File: src/rtl/mux_nto1_pipe.sv
// N-input operand-select mux: 1-cycle registered output, valid/ready with a 2-entry skid; in_ready is registered (no out_ready path).
// Optional saturating out-of-range counter on err_count when MUX_NTO1_PIPE_SEL_ERR_CNT_EN is defined.
module mux_nto1_pipe #(
  parameter int              WIDTH       = 32,
  parameter int              NUM_IN      = 5,
  parameter int              SEL_W       = 3,
  parameter logic [WIDTH-1:0] DEFAULT_VAL = '0
) (
  input  logic                    Clk,
  input  logic                    Reset,
  input  logic [NUM_IN*WIDTH-1:0] in_data,
  input  logic [SEL_W-1:0]        sel,
  input  logic                    in_valid,
  output logic                    in_ready,
  output logic [WIDTH-1:0]        out_data,
  output logic                    out_sel_err,
  output logic                    out_valid,
  input  logic                    out_ready
`ifdef MUX_NTO1_PIPE_SEL_ERR_CNT_EN
  ,
  output logic [15:0]             err_count
`endif
);

  typedef enum logic [1:0] {ST_EMPTY, ST_ONE, ST_FULL} state_t;

  state_t             state_q, state_d;
  logic [WIDTH-1:0]   main_dat_q, main_dat_d;
  logic               main_err_q, main_err_d;
  logic [WIDTH-1:0]   skid_dat_q, skid_dat_d;
  logic               skid_err_q, skid_err_d;
  logic               in_rdy_q, in_rdy_d;

  logic [31:0]        sel_ext;
  logic [WIDTH-1:0]   sel_dat;
  logic               sel_err;
  logic               accept;
  logic               xfer;

  assign sel_ext = 32'(sel);

  // Any select that matches no input falls through to DEFAULT_VAL with the error flag.
  always_comb begin
    sel_dat = DEFAULT_VAL;
    sel_err = 1'b1;
    for (int k = 0; k < NUM_IN; k++) begin
      if (sel_ext == 32'(k)) begin
        sel_dat = in_data[k*WIDTH +: WIDTH];
        sel_err = 1'b0;
      end
    end
  end

  assign accept = in_valid && in_rdy_q;
  assign xfer   = (state_q != ST_EMPTY) && out_ready;

  always_comb begin
    state_d    = state_q;
    main_dat_d = main_dat_q;
    main_err_d = main_err_q;
    skid_dat_d = skid_dat_q;
    skid_err_d = skid_err_q;
    case (state_q)
      ST_EMPTY: begin
        if (accept) begin
          state_d    = ST_ONE;
          main_dat_d = sel_dat;
          main_err_d = sel_err;
        end
      end
      ST_ONE: begin
        if (accept && xfer) begin
          main_dat_d = sel_dat;
          main_err_d = sel_err;
        end else if (accept) begin
          state_d    = ST_FULL;
          skid_dat_d = sel_dat;
          skid_err_d = sel_err;
        end else if (xfer) begin
          state_d    = ST_EMPTY;
        end
      end
      ST_FULL: begin
        if (xfer) begin
          state_d    = ST_ONE;
          main_dat_d = skid_dat_q;
          main_err_d = skid_err_q;
        end
      end
      default: state_d = ST_EMPTY;
    endcase
  end

  assign in_rdy_d = (state_d != ST_FULL);

  always_ff @(posedge Clk or negedge Reset) begin
    if (!Reset) begin
      state_q    <= ST_EMPTY;
      main_dat_q <= '0;
      main_err_q <= 1'b0;
      skid_dat_q <= '0;
      skid_err_q <= 1'b0;
      in_rdy_q   <= 1'b0;
    end else begin
      state_q    <= state_d;
      main_dat_q <= main_dat_d;
      main_err_q <= main_err_d;
      skid_dat_q <= skid_dat_d;
      skid_err_q <= skid_err_d;
      in_rdy_q   <= in_rdy_d;
    end
  end

  assign in_ready    = in_rdy_q;
  assign out_valid   = (state_q != ST_EMPTY);
  assign out_data    = main_dat_q;
  assign out_sel_err = main_err_q;

`ifdef MUX_NTO1_PIPE_SEL_ERR_CNT_EN
  logic [15:0] err_cnt_q, err_cnt_d;

  // Counted at accept so a stalled beat is not missed or double counted.
  assign err_cnt_d = (accept && sel_err && (err_cnt_q != 16'hFFFF)) ? err_cnt_q + 16'd1 : err_cnt_q;

  always_ff @(posedge Clk or negedge Reset) begin
    if (!Reset) begin
      err_cnt_q <= '0;
    end else begin
      err_cnt_q <= err_cnt_d;
    end
  end

  assign err_count = err_cnt_q;
`endif

endmodule
File: config.mk
export PLATFORM = ihp-sg13g2
export DESIGN_NAME = mux_nto1_pipe
export DESIGN_NICKNAME = d
export VERILOG_FILES = /design/src/rtl/mux_nto1_pipe.sv
export SDC_FILE = /design/constraint.sdc
export NUM_CORES = 1
export LEC_CHECK = 0
export ABC_AREA = 1
export BUFFER_PORTS_ARGS = -buffer_cell sg13g2_buf_4
export CAP_MARGIN = 20
export CORE_ASPECT_RATIO = 1.5
export CORE_MARGIN = 20
export CORE_UTILIZATION = 55
export CTS_BUF_LIST = sg13g2_buf_8
export CTS_CLUSTER_DIAMETER = 30
export DETAILED_ROUTE_END_ITERATION = 10
export PLACE_DENSITY = 0.82
export SYNTH_ARGS = -nofsm -noshare
export SYNTH_HDL_FRONTEND = slang
export SYNTH_SLANG_ARGS = --single-unit
File: constraint.sdc
create_clock -name Clk -period 2.7 [get_ports Clk]
set_clock_uncertainty 0.05 [all_clocks]
set_input_delay 0.54 -clock Clk [delete_from_list [all_inputs] [get_ports Clk]]
set_output_delay 0.54 -clock Clk [all_outputs]
set_load 0.02 [all_outputs]
==> results.md, run 1 <==
Timing:
- The final max-slew violation count is 0.
- Dividing the final minimum period by the clock period gives 0.643.
- The number of hold violations in the final report was 0.
- Setup repair after global routing left no endpoint under its margin.
- In the final timing run, aggregate negative setup slack is 0 ns.
- The transition time of the tightest slew-check pin is 0.372 ns.
- Setup violations remaining at the end of the flow were counted as 0.
- The achievable clock frequency is 576 MHz.
- The max-fanout violation count came to 1.
- The least setup slack across all paths after layout is 0.963 ns.
- For the finished layout, the period the worst path requires is 1.74 ns.
- In this run the tightest slew margin relative to its limit is 0.852.
- Final hold analysis gives a worst-case slack of 0.244 ns.

Die:
- 202 I/O pins were placed.
- The floorplan step set the die height to 197 um.
- The floorplan has 40 rows.
- The total area inside the core boundary comes to 15,800 um^2.
- Tap insertion was completed with 0 tapcells.
- The full die area is 28,600 um^2.
- The die is 145 um wide.
- The initial utilization of the core area, before any placement, comes to 0.574.

Clocking:
- The post-cts gate resize count is 0.
- The number of buffers inserted during clock tree synthesis is 17.
- The number of buffers inserted by post-CTS setup repair is 0.
- The H-tree was split into 4 levels.
- The clock reaches the later pin of the worst-skew pair after 0.23 ns.
- The largest buffer count on any clock path is 2.
- After clock tree synthesis, the clock-pin slew on the worst setup and hold paths is 0.03 ns.
- TritonCTS built the clock tree.
- The number of buffers added to fix hold violations after cts is 0.
- The clock root buffer master is sg13g2_buf_8.
- The number of clock sinks is 69.

Detailed routing:
- Once detail routing completed, the nets flagged for antenna violations numbered 0.
- In the routed design, unresolved DRC markers number 0.
- The number of vias per cell is 5.70.
- For this block, the via count after detailed routing is 5,412.
- The routed design uses 1360 um of Metal4 wire.
- Wire segments on Metal3 add up to 10,400 um in the final route.
- The Metal2 layer wirelength in the final routing is 13,400 um.
- After detailed routing, the total wire length is 25,200 um.
- The average detailed-routed wire length per instance is 26.5 um.
- For this run, the detailed router's first-pass iteration total came to 5.
- The violation count after the first detailed-routing iteration is 352.

Worst hold path:
- The worst hold-check path type is reg -> reg.
- The destination of the worst hold path is skid_err_q.
- The worst hold path was traced through 2 stages.
- The start point of the worst hold path is skid_err_q.

Finish:
- The sequential cell area is 3380 um^2.
- In the final layout, the share of cells above drive strength 1 is 0.302.
- The end-of-flow core utilization is 0.778.
- The total area of multi-input combinational cells is 4760 um^2.
- At the end of the flow, the number of nets in the layout was 1,107.
- The area growth from synthesis to layout is 35.4%.
- The number of fillers in the final layout is 707.
- The repair_antennas step left the layout with diodes totalling 0.
- The count of non-filler cells in the finished layout is 949.
- Once layout is done, the placed cells without fillers occupy 12,300 um^2.

Pwr:
- The design draws 4.51 mW.
- The power per cell area is 366 nW/um^2.
- The worst-case IR drop observed on VDD is 6.54 mV.
- For this design the static power due to leakage is 328 nW.

GRT:
- The overall global routing resource usage is 0.122.
- The initial antenna violation count is 0.
- Entering global routing, the biggest net connects 17 pins.
- The total congestion overflow is 0.
- The first-pass GRT wire length is 38,500 um.
- The number of global-route vias before repair came to 5,373.

Synth:
- By area the synthesized netlist is led by sg13g2_dfrbpq_1 37%, sg13g2_nand3_1 15%, sg13g2_nand2_1 14%, sg13g2_nor2b_1 6.6%, sg13g2_a21oi_2 4.6%.
- The post-synthesis average cell area is 13.1 um^2.
- Summing every instance area after synthesis gives 9090 um^2.
- The share of synthesized area in the top cell type comes to 0.372.
- The number of distinct library cell variants in the gate-level netlist after synthesis is 23.
- The synthesized netlist net count is 863.
- Of the synthesized area, sequential elements account for 0.372.
- For this run, the number of Yosys warnings is 1.
- In the synthesized netlist the dominant register cell turns out to be sg13g2_dfrbpq_1.
- The biggest area contributor in the post-synthesis netlist is sg13g2_dfrbpq_1.
- The most frequently used cell type in the post-synthesis netlist is sg13g2_nand2_1.
- The commonest cells after synthesis are 173 x sg13g2_nand2_1, 150 x sg13g2_nand3_1, 69 x sg13g2_dfrbpq_1, 66 x sg13g2_nor2b_1.
- The number of cells produced by synthesis is 696.
- After synthesis the netlist holds a flip-flop and latch count of 69.

Setup path:
- The signal on the critical path passes through buf_4, buf_1, nand2b_1, buf_1, nor2b_2, nor2_1, nand3_1, nand2_1, nand2_1.
- The arrival time at the worst endpoint is 1.80 ns.
- At the worst endpoint, the required time is 2.76 ns.
- The reg-to-reg setup timing slack is 1.03 ns.
- The worst setup path is launched from an input pin.
- The maximum fanout along the worst path is 8.
- The endpoint identified for the worst register-to-register timing path is out_data[22].
- The cell family contributing the most delay on the critical path is simple AND/OR/NAND/NOR gates.
- The slowest stage cell on the critical path is sg13g2_buf_1.
- The critical path contains buffers and inverters numbering 3 combined.
- The type of the setup path with the least slack is in -> reg.
- The worst stage delay on the critical path is 0.34 ns.
- The startpoint of the worst-slack reg-to-reg timing path is state_q[1].
- The number of cells on the worst reg-to-reg path is 11.
- The type of element capturing the critical path is a register.

Place:
- Input and output buffers added on the ports amount to 201.
- The cell total after placement is 921.
- The detailed placer's ending HPWL is 21,400 um.
- The congestion estimate from routability-driven global placement came to 0.636.
- The minimum setup slack after placement is 0.720 ns.
- Summing all placed instances gives a cell area of 11,800 um^2.

Job:
- Across the run, the number of max-cap violations was 0.

Outcome:
- The flow ran to the end, but the final reports show violations.
- The checks that failed: fanout limit.
-- layout by cell type, fill, tap and decap left out, types with 24 or more instances in the layout --
cell,Yosys,final
sg13g2_buf_4,4,201
sg13g2_nand2_1,173,173
sg13g2_nand3_1,150,150
sg13g2_buf_1,12,71
sg13g2_dfrbpq_1,69,69
sg13g2_nor2b_1,66,66
sg13g2_inv_1,38,49
sg13g2_nor2_1,38,38
sg13g2_nor2b_2,30,30
sg13g2_a21oi_2,29,29
sg13g2_and2_1,24,24
-- worst register-to-register path, stage by stage, from the launching register on --
cell and delay [ns]:
sg13g2_dfrbpq_1 0.20, sg13g2_inv_2 0.05, sg13g2_nor2_2 0.29, sg13g2_inv_8 0.06, sg13g2_a21oi_2 0.14, sg13g2_inv_4 0.07
sg13g2_buf_2 0.13, sg13g2_buf_1 0.18, sg13g2_buf_1 0.19, sg13g2_a21oi_2 0.09, sg13g2_nand2_1 0.07, sg13g2_nand2_1 0.04
-- metal layers --
metal	part of all wire	GRT usage
Metal5	0.00036	0
Metal4	0.054	0.00276
Metal3	0.41	0.174
Metal2	0.53	0.331
-- cells by family (layout without fill, tap and decap cells) --
logic type,Yosys count,after routing,share of synthesized area
simple gates,489,489,0.459
compound gates,47,47,0.0647
flops,69,69,0.372
buf+inv,91,344,0.105
-- cell type report --
class,count,share of cell area
Clock buffer,17,0.0326
Clock inverter,11,0.00486
Inverter,43,0.0218
Multi-Input combinational cell,536,0.386
Sequential cell,69,0.275
Timing Repair Buffer,273,0.280
-- registers in the layout (all words and copies together), names as in the netlist --
name	count
out_data	32
skid_err_q	1
state_q	2
in_ready	1
out_sel_err	1
skid_dat_q	32
-- how the worst max path moves through the flow --
stage           start             end  depth (start not counted)
5_1_grt        sel[1]     out_data[1]                         11
3_5_place_dp   sel[1]    out_data[19]                          9
2_1_floorplan  sel[1]  skid_dat_q[30]                         10
4_1_cts        sel[1]    out_data[19]                          9
6_report       sel[1]    out_data[19]                          9
3_3_place_gp   sel[1]    out_data[19]                          9
-- where the power goes --
| part | internal (mW) | switching [mW] |
|---|---|---|
| registers | 2.02 | 0.128 |
| logic | 0.719 | 0.871 |
| clock network | 0.470 | 0.301 |
(Power assumes the default switching activity.)
==> run 2: changes to the inputs <==
--- a/config.mk
+++ b/config.mk
@@ -5,16 +5,16 @@
 export SDC_FILE = /design/constraint.sdc
 export NUM_CORES = 1
 export LEC_CHECK = 0
-export ABC_AREA = 1
+export ABC_AREA = 0
 export BUFFER_PORTS_ARGS = -buffer_cell sg13g2_buf_4
 export CAP_MARGIN = 20
 export CORE_ASPECT_RATIO = 1.5
 export CORE_MARGIN = 20
-export CORE_UTILIZATION = 55
+export CORE_UTILIZATION = 48
 export CTS_BUF_LIST = sg13g2_buf_8
 export CTS_CLUSTER_DIAMETER = 30
 export DETAILED_ROUTE_END_ITERATION = 10
-export PLACE_DENSITY = 0.82
+export PLACE_DENSITY = 0.76
 export SYNTH_ARGS = -nofsm -noshare
 export SYNTH_HDL_FRONTEND = slang
 export SYNTH_SLANG_ARGS = --single-unit
==> constraint.sdc (replaced) <==
create_clock -name Clk -period 1.5 [get_ports Clk]
set_clock_uncertainty 0.05 [all_clocks]
set_input_delay 0.3 -clock Clk [delete_from_list [all_inputs] [get_ports Clk]]
set_output_delay 0.3 -clock Clk [all_outputs]
set_load 0.02 [all_outputs]
==> run 2 against run 1 <==
Net effect:
- the run still ends with fanout limit unresolved
- first-iteration DRC count decreased by 12%
- clock-buffer cell count did not move
- synthesized cell count decreased by 17%
- non-clock buffer count is 28 higher
- synthesized area increased by 0.12%
- utilization shrank 9.1 points
- hold slack worse by 0.046 ns
- final cell count is 10% lower
- critical endpoint is now out_data[15]
==> results.md, run 2 <==
Outcome:
- The flow ran to the end, but the final reports show violations.
- The checks that failed: fanout limit.

GRT:
- The total congestion overflow is 0.
- The number of global-route vias before repair is 5,237.
- The initial antenna violation count came to 0.
- The overall global routing resource usage is 0.108.
- The first-pass GRT wire length is 37,800 um.
- Entering global routing, the biggest net connects 17 pins.

Detailed routing:
- Wires add up to 25,200 um.
- The number of vias per cell is 6.14.
- In this run the remaining antenna-violating nets after routing total 0.
- For this block, the initial DRC count from the detailed router was 311.
- The first TritonRoute pass finished after 4 iterations.
- The DRC violation count after routing is 0.
- Across all layers, the routed design uses 5,218 vias.
- Dividing the detail-routed wire length by the instance count gives 29.6 um.

Timing:
- Once routing completed, OpenROAD measured the worst setup slack at 0.192 ns.
- Setup repair after global routing left no endpoint under its margin.
- At the pin with the least slew margin, the transition time is 0.273 ns.
- Setup violations remaining at the end of the flow were counted as 0.
- The number of hold violations in the final report is 0.
- The smallest clock period supported by the final layout is computed as 1.31 ns.
- The achievable clock frequency is 765 MHz.
- After routing, the total negative slack on setup checks comes to 0 ns.
- The remaining max-slew budget at the tightest pin is 0.891.
- The final hold slack is 0.198 ns.
- The share of the clock period used by the worst path is 0.872.
- The final max-slew violation count is 0.
- The max-fanout violation count was 1.

Synth:
- The area share of and/or/nand/nor cells after synthesis is 0.326.
- After synthesis, the largest family of logic cells by area is simple AND/OR/NAND/NOR gates.
- The most used flip-flop cell after synthesis is sg13g2_dfrbpq_1.
- The synthesized area is 9100 um^2.
- For this run, the number of Yosys warnings is 1.
- The top-area cell type share of the netlist area is 0.372.
- Counting distinct cell types in the post-synthesis netlist gives 28.
- Of the total synthesized cell area, the portion taken by XOR and XNOR cells is 0.
- The register area share after synthesis is 0.372.
- A synthesized cell averages 15.7 um^2.
- The most frequently used cell type in the post-synthesis netlist is sg13g2_dfrbpq_1.
- The synthesized netlist net count is 746.
- The number of register bits inferred by synthesis is 69.
- The cell count after synthesis came out at 579.
- The compound-gate portion of the synthesized area is 0.0941.
- By count the netlist is led by 69 x sg13g2_dfrbpq_1, 64 x sg13g2_and3_1, 54 x sg13g2_mux2_1, 49 x sg13g2_nor3_1, 46 x sg13g2_a21oi_1.
- In the post-synthesis netlist, the biggest area contributors are sg13g2_dfrbpq_1 37%, sg13g2_mux2_1 11%, sg13g2_and3_1 8.9%, sg13g2_buf_8 4.9%, sg13g2_nor3_1 4.9%.
- The largest total area in the synthesized netlist belongs to sg13g2_dfrbpq_1.
- The share of synthesized area spent on multiplexers is 0.108.

Setup path:
- In this run the worst setup path terminates at out_data[15].
- The worst setup path is launched from a register.
- The arrival time at the worst endpoint is 1.36 ns.
- Traced cell by cell, the critical path runs through nand3b_1, nand2b_1, buf_1, nand3_1, o21ai_1.
- The worst stage delay on the critical path is 0.31 ns.
- The maximum fanout along the worst path is 8.
- The critical register-to-register path endpoint is out_data[15].
- The reg-to-reg setup timing slack is 0.19 ns.
- The depth of the worst register-to-register path is 5.
- Tracing the worst setup path back leads to its startpoint at state_q[1].
- The worst path required time is 1.55 ns.
- The type of element capturing the critical path is a register.
- Among all stages on the critical path, the largest delay is contributed by sg13g2_nand2b_1.
- The worst setup path is of the reg -> reg kind.
- The worst register-to-register path begins at state_q[1].

Clocking:
- The clock insertion delay at the later pin of the skew report is 0.23 ns.
- Clock-pin slew was measured on the worst setup and hold paths at 0.03 ns.
- The post-cts gate resize count is 0.
- For this design, the sink count on the clock tree is 69.
- Counting the buffers created by CTS gives 17.
- The number of buffers inserted by post-CTS setup repair is 0.
- The number of H-tree levels is 4.
- The largest buffer count on any clock path is 2.
- In this run the clock root is driven by a sg13g2_buf_8.
- The number of buffers added to fix hold violations after cts is 0.
- The CTS tree is built.

Die:
- The die covers 31,800 um^2.
- The starting density of the core is 0.501.
- The core footprint is 18,200 um^2.
- 202 I/O pins were placed.
- The die is 209 um tall.
- The floorplan step set the die width to 152 um.
- The site row count is 43.
- The tap cell count is 0.

Job:
- The tool flagged a number of max-cap violations equal to 0.

Pwr:
- The static leakage power is 464 nW.
- Overall power consumption after layout is estimated at 7.74 mW.
- The peak supply drop is 11.9 mV.
- The power per cell area is 620 nW/um^2.

Place:
- The wire-length estimate of the detail-placed layout is 21,500 um.
- During placement, the flow inserted port buffers numbering 201.
- Routability-driven placement finished with a final weighted congestion of 0.628.
- The minimum setup slack after placement is 0.117 ns.

Finish:
- The number of fillers in the final layout is 880.
- The library cell used most frequently in the layout, excluding fill and tap cells, is sg13g2_buf_4.
- The number of diodes added for antenna fixing is 0.
- In the final layout, the share of cells above drive strength 1 is 0.304.
- The growth of design area from synthesis to finish is 37.2%.
- Leaving out fill and tap cells, the most frequent cells in the layout are 204 x sg13g2_buf_4, 74 x sg13g2_buf_1, 69 x sg13g2_dfrbpq_1.
- The net count of the finished layout is 1,008.

Worst hold path:
- The tightest min-delay check is of the in -> reg type.
## run 2: how the worst min path moves through the flow
stage,from,endpoint,slack [ns],cells after the start
after floorplan,skid_dat_q[0],skid_dat_q[0],0.23,2
after global placement,out_data[13],out_data[13],0.23,2
after detailed placement,out_data[4],out_data[4],0.23,2
after CTS,out_ready,state_q[1],0.19,2
after global routing,out_ready,state_q[1],0.19,2
final,out_ready,state_q[1],0.20,2
## run 2: final cells by class
cell class,count,area [um^2],share of cell area
multi-input combinational,447,4800,0.385
timing repair buffer,301,3810,0.305
sequential,69,3380,0.271
clock buffer,17,401,0.0321
clock inverter,11,59.9,0.00480
inverter,5,29.0,0.00233
## run 2: power breakdown
part / total [mW] / switching (mW) / internal (mW)
registers: 3.97 / 0.312 / 3.65
logic: 2.41 / 1.17 / 1.24
clock network: 1.36 / 0.519 / 0.845
total: 7.74 / 2.00 / 5.73
## run 2: worst max-delay path, delay by kind of cell, from the launching register on
family / cells / cell delay (ns)
compound gates: 1 / 0.06
buf+inv: 1 / 0.21
flops: 1 / 0.23
simple gates: 3 / 0.62
## run 2: routing by layer
layer   share of wire  vias to the layer above  routed length (um)  global-route usage
Metal1              -                     2658                   -                   -
Metal2           0.52                     2412               13100               0.289
Metal3           0.44                      146               11000               0.160
Metal4          0.043                        2                1090            0.000148
Metal5        0.00064                        -                  16                   0
## run 2: cell families (layout without fill, tap and decap cells)
family / Yosys count / in the layout
buf+inv: 63 / 334
compound gates: 92 / 92
flops: 69 / 69
simple gates: 301 / 301
mux: 54 / 54
## run 2: per-stage QoR
step,instances,instance area [um^2],util
finish,850,12500,0.687
CTS,850,12500,0.687
detailed placement,822,12000,0.661
global placement,822,12000,0.661
global route,850,12500,0.687
floorplan,579,9100,-
==> run 3: changes to the inputs <==
--- a/config.mk
+++ b/config.mk
@@ -8,13 +8,16 @@
 export ABC_AREA = 0
 export BUFFER_PORTS_ARGS = -buffer_cell sg13g2_buf_4
 export CAP_MARGIN = 20
+export CELL_PAD_IN_SITES_DETAIL_PLACEMENT = 0
+export CELL_PAD_IN_SITES_GLOBAL_PLACEMENT = 1
 export CORE_ASPECT_RATIO = 1.5
 export CORE_MARGIN = 20
-export CORE_UTILIZATION = 48
+export CORE_UTILIZATION = 37
 export CTS_BUF_LIST = sg13g2_buf_8
 export CTS_CLUSTER_DIAMETER = 30
 export DETAILED_ROUTE_END_ITERATION = 10
 export PLACE_DENSITY = 0.76
+export REMOVE_ABC_BUFFERS = 1
 export SYNTH_ARGS = -nofsm -noshare
 export SYNTH_HDL_FRONTEND = slang
 export SYNTH_SLANG_ARGS = --single-unit
==> run 3 against run 2 <==
Net effect:
- the flow still finishes with violations (fanout limit)
- hold slack better by 0.0082 ns
- setup slack got worse by 0.059 ns
- global-route usage shrank 1.9 points
- clock-buffer cell count unchanged
- combinational power grew 2%
- largest cell class unchanged
==> results.md, run 3 (synthesis gave the netlist of run 2 again) <==
Timing:
- The number of hold violations in the final report came to 0.
- The achievable clock frequency is 732 MHz.
- The max-fanout violation count is 1.
- The remaining max-slew budget at the tightest pin is 0.910.
- The transition time of the tightest slew-check pin is 0.225 ns.
- Across all hold checks on the routed design, the worst slack comes to 0.206 ns.
- Setup repair after global routing left no endpoint under its margin.
- The minimum clock period is 1.37 ns.
- The share of the clock period used by the worst path is 0.911.
- The number of failing setup endpoints in the final timing report is 0.
- For the final routed database, the setup TNS stands at 0 ns.
- The least setup slack across all paths after layout is 0.134 ns.
- The final max-slew violation count is 0.

Pwr:
- For this design the ratio of total power to cell area is 618 nW/um^2.
- The sum of internal, switching and leakage power is 7.79 mW.
- The static leakage power is 811 nW.
- The peak supply drop is 16.6 mV.

Finish:
- The area of all placed cells without fillers is 12,600 um^2.
- At the end of the flow the core is filled with cells to 0.523.
- The share of layout cells above drive strength 1 is 0.313.
- The net count of the finished layout is 1,012.
- Compared with the post-synthesis result, the final layout area differs by 38.6%.
- The most frequent standard cell in the layout excluding fill and tap cells is sg13g2_buf_4.
- The number of diodes added for antenna fixing is 0.
- In the layout the commonest cells are 209 x sg13g2_buf_4, 69 x sg13g2_buf_1, 69 x sg13g2_dfrbpq_1.
- The count of non-filler cells in the finished layout is 854.

Die:
- The core footprint is 24,100 um^2.
- The die covers 39,000 um^2.
- The floorplan has 50 rows.
- The die height is 232 um.
- In this run the count of I/O pins placed on the die edge is 202.
- The width of the die is 168 um.
- The tap cell count is 0.
- For this configuration, the core starts out at a cell density of 0.377.

Detailed routing:
- Across all layers, the routed design uses 5,067 vias.
- Dividing the detail-routed via count by the number of cells gives 5.93.
- The detail route stage leaves a number of antenna-violating nets equal to 0.
- The post-detailed-routing wire length is 25,600 um.
- The DRC violation count after routing is 0.
- The violation count after the first detailed-routing iteration is 223.
- The average detailed-routed wire length per instance is 30.0 um.
- The first detailed-routing pass took 4 iterations.

Setup path:
- The depth of the worst register-to-register path is 7.
- The reg-to-reg setup timing slack is 0.13 ns.
- The arrival time at the worst endpoint is 1.41 ns.
- The worst register-to-register path ends at out_data[7].
- The maximum fanout along the worst path is 8.
- The sort of element at the start of the critical path is a register.
- The worst path required time is 1.55 ns.
- The startpoint of the worst-slack reg-to-reg timing path is state_q[1].
- Traced cell by cell, the critical path runs through nor2b_2, buf_8, buf_8, buf_1, and3_1, nor3_1, o21ai_1.
- The family with the most delay on the worst path is simple AND/OR/NAND/NOR gates.
- Together, buffers and inverters on the worst path number 3.
- The dominant cell type by count on the critical path is sg13g2_buf_8.
- For this design, the slowest cell found on the critical path is sg13g2_nor2b_2.
- STA classifies the critical path endpoint as a register.
- The worst stage delay on the critical path is 0.27 ns.
- The critical path is of the reg -> reg type.

Place:
- The detailed placer's ending HPWL is 22,000 um.
- The minimum setup slack after placement is 0.119 ns.
- The final weighted congestion in routability-driven placement is 0.595.
- The number of I/O port buffers is 201.
- The instance area after placement is 12,200 um^2.
- In this run, placement finished with an instance count of 826.

Clocking:
- The clock-pin transition on the worst setup and hold timing paths is 0.03 ns.
- The number of buffers added to fix hold violations after cts is 0.
- TritonCTS built the clock tree.
- At the later pin of the worst-skew pair, clock insertion delay measures 0.23 ns.
- The number of H-tree levels is 4.
- The clock root buffer master is sg13g2_buf_8.
- The number of clock buffers added by TritonCTS is 17.
- The number of buffers inserted by post-CTS setup repair is 0.
- CTS saw 69 sinks.
- In this run the deepest clock path goes through 2 buffers.
- Gates resized during post-CTS repair numbered 0.

Outcome:
- The flow ran to the end, but the final reports show violations.
- The checks that failed: fanout limit.

GRT:
- The initial antenna violation count came to 0.
- In the global route stage, overall resource usage came out at 0.0886.
- The first global-routing pass estimated 38,600 um of wire.
- The largest net degree at the start of global routing is 17.
- The total congestion overflow is 0.
- The number of global-route vias before repair is 5,372.

Job:
- Max-cap violations in this run came to 0.

Worst hold path:
- The start point of the worst hold path is out_ready.
- The worst hold-check path type is in -> reg.
- The path with the worst hold slack has its endpoint at state_q[1].
- Along the worst hold path, the cell count comes to 2.
==> run 3: worst max-delay path by stage <==
stage / from / to / slack, ns / cells past startpoint
floorplan: in_valid / skid_dat_q[14] / -0.61 / 3
global placement: sel[1] / out_data[3] / 0.15 / 8
detailed placement: sel[1] / out_data[3] / 0.12 / 8
CTS: state_q[1] / out_data[7] / 0.13 / 7
global route: state_q[1] / out_data[17] / 0.02 / 7
finish: state_q[1] / out_data[7] / 0.13 / 7
==> run 3: per-layer routing <==
layer | routed length [um] | GRT usage | vias to the layer above
Metal5 | 0 | 0 | -
Metal4 | 441 | 0 | 0
Metal1 | - | - | 2670
Metal2 | 14900 | 0.243 | 2310
Metal3 | 10300 | 0.125 | 87
==> run 3: worst reg2reg max path: stages, from the launching register on <==
cell,delay (ns)
sg13g2_dfrbpq_1,0.25
sg13g2_nor2b_2,0.27
sg13g2_buf_8,0.15
sg13g2_buf_8,0.07
sg13g2_buf_1,0.15
sg13g2_and3_1,0.16
sg13g2_nor3_1,0.04
sg13g2_o21ai_1,0.09
==> run 3: layout make-up <==
| class | instances | area (um^2) |
|---|---|---|
| multi-input combinational | 447 | 4800 |
| inverter | 5 | 29.0 |
| clock buffer | 17 | 401 |
| timing repair buffer | 305 | 3940 |
| clock inverter | 11 | 59.9 |
| sequential | 69 | 3380 |
| fill | 1447 | 11500 |
==> run 3: where the power goes <==
part           switching (mW)  internal, mW
Sequential              0.305          3.65
Clock                   0.535         0.845
Combinational            1.17          1.28
Total                    2.01          5.78
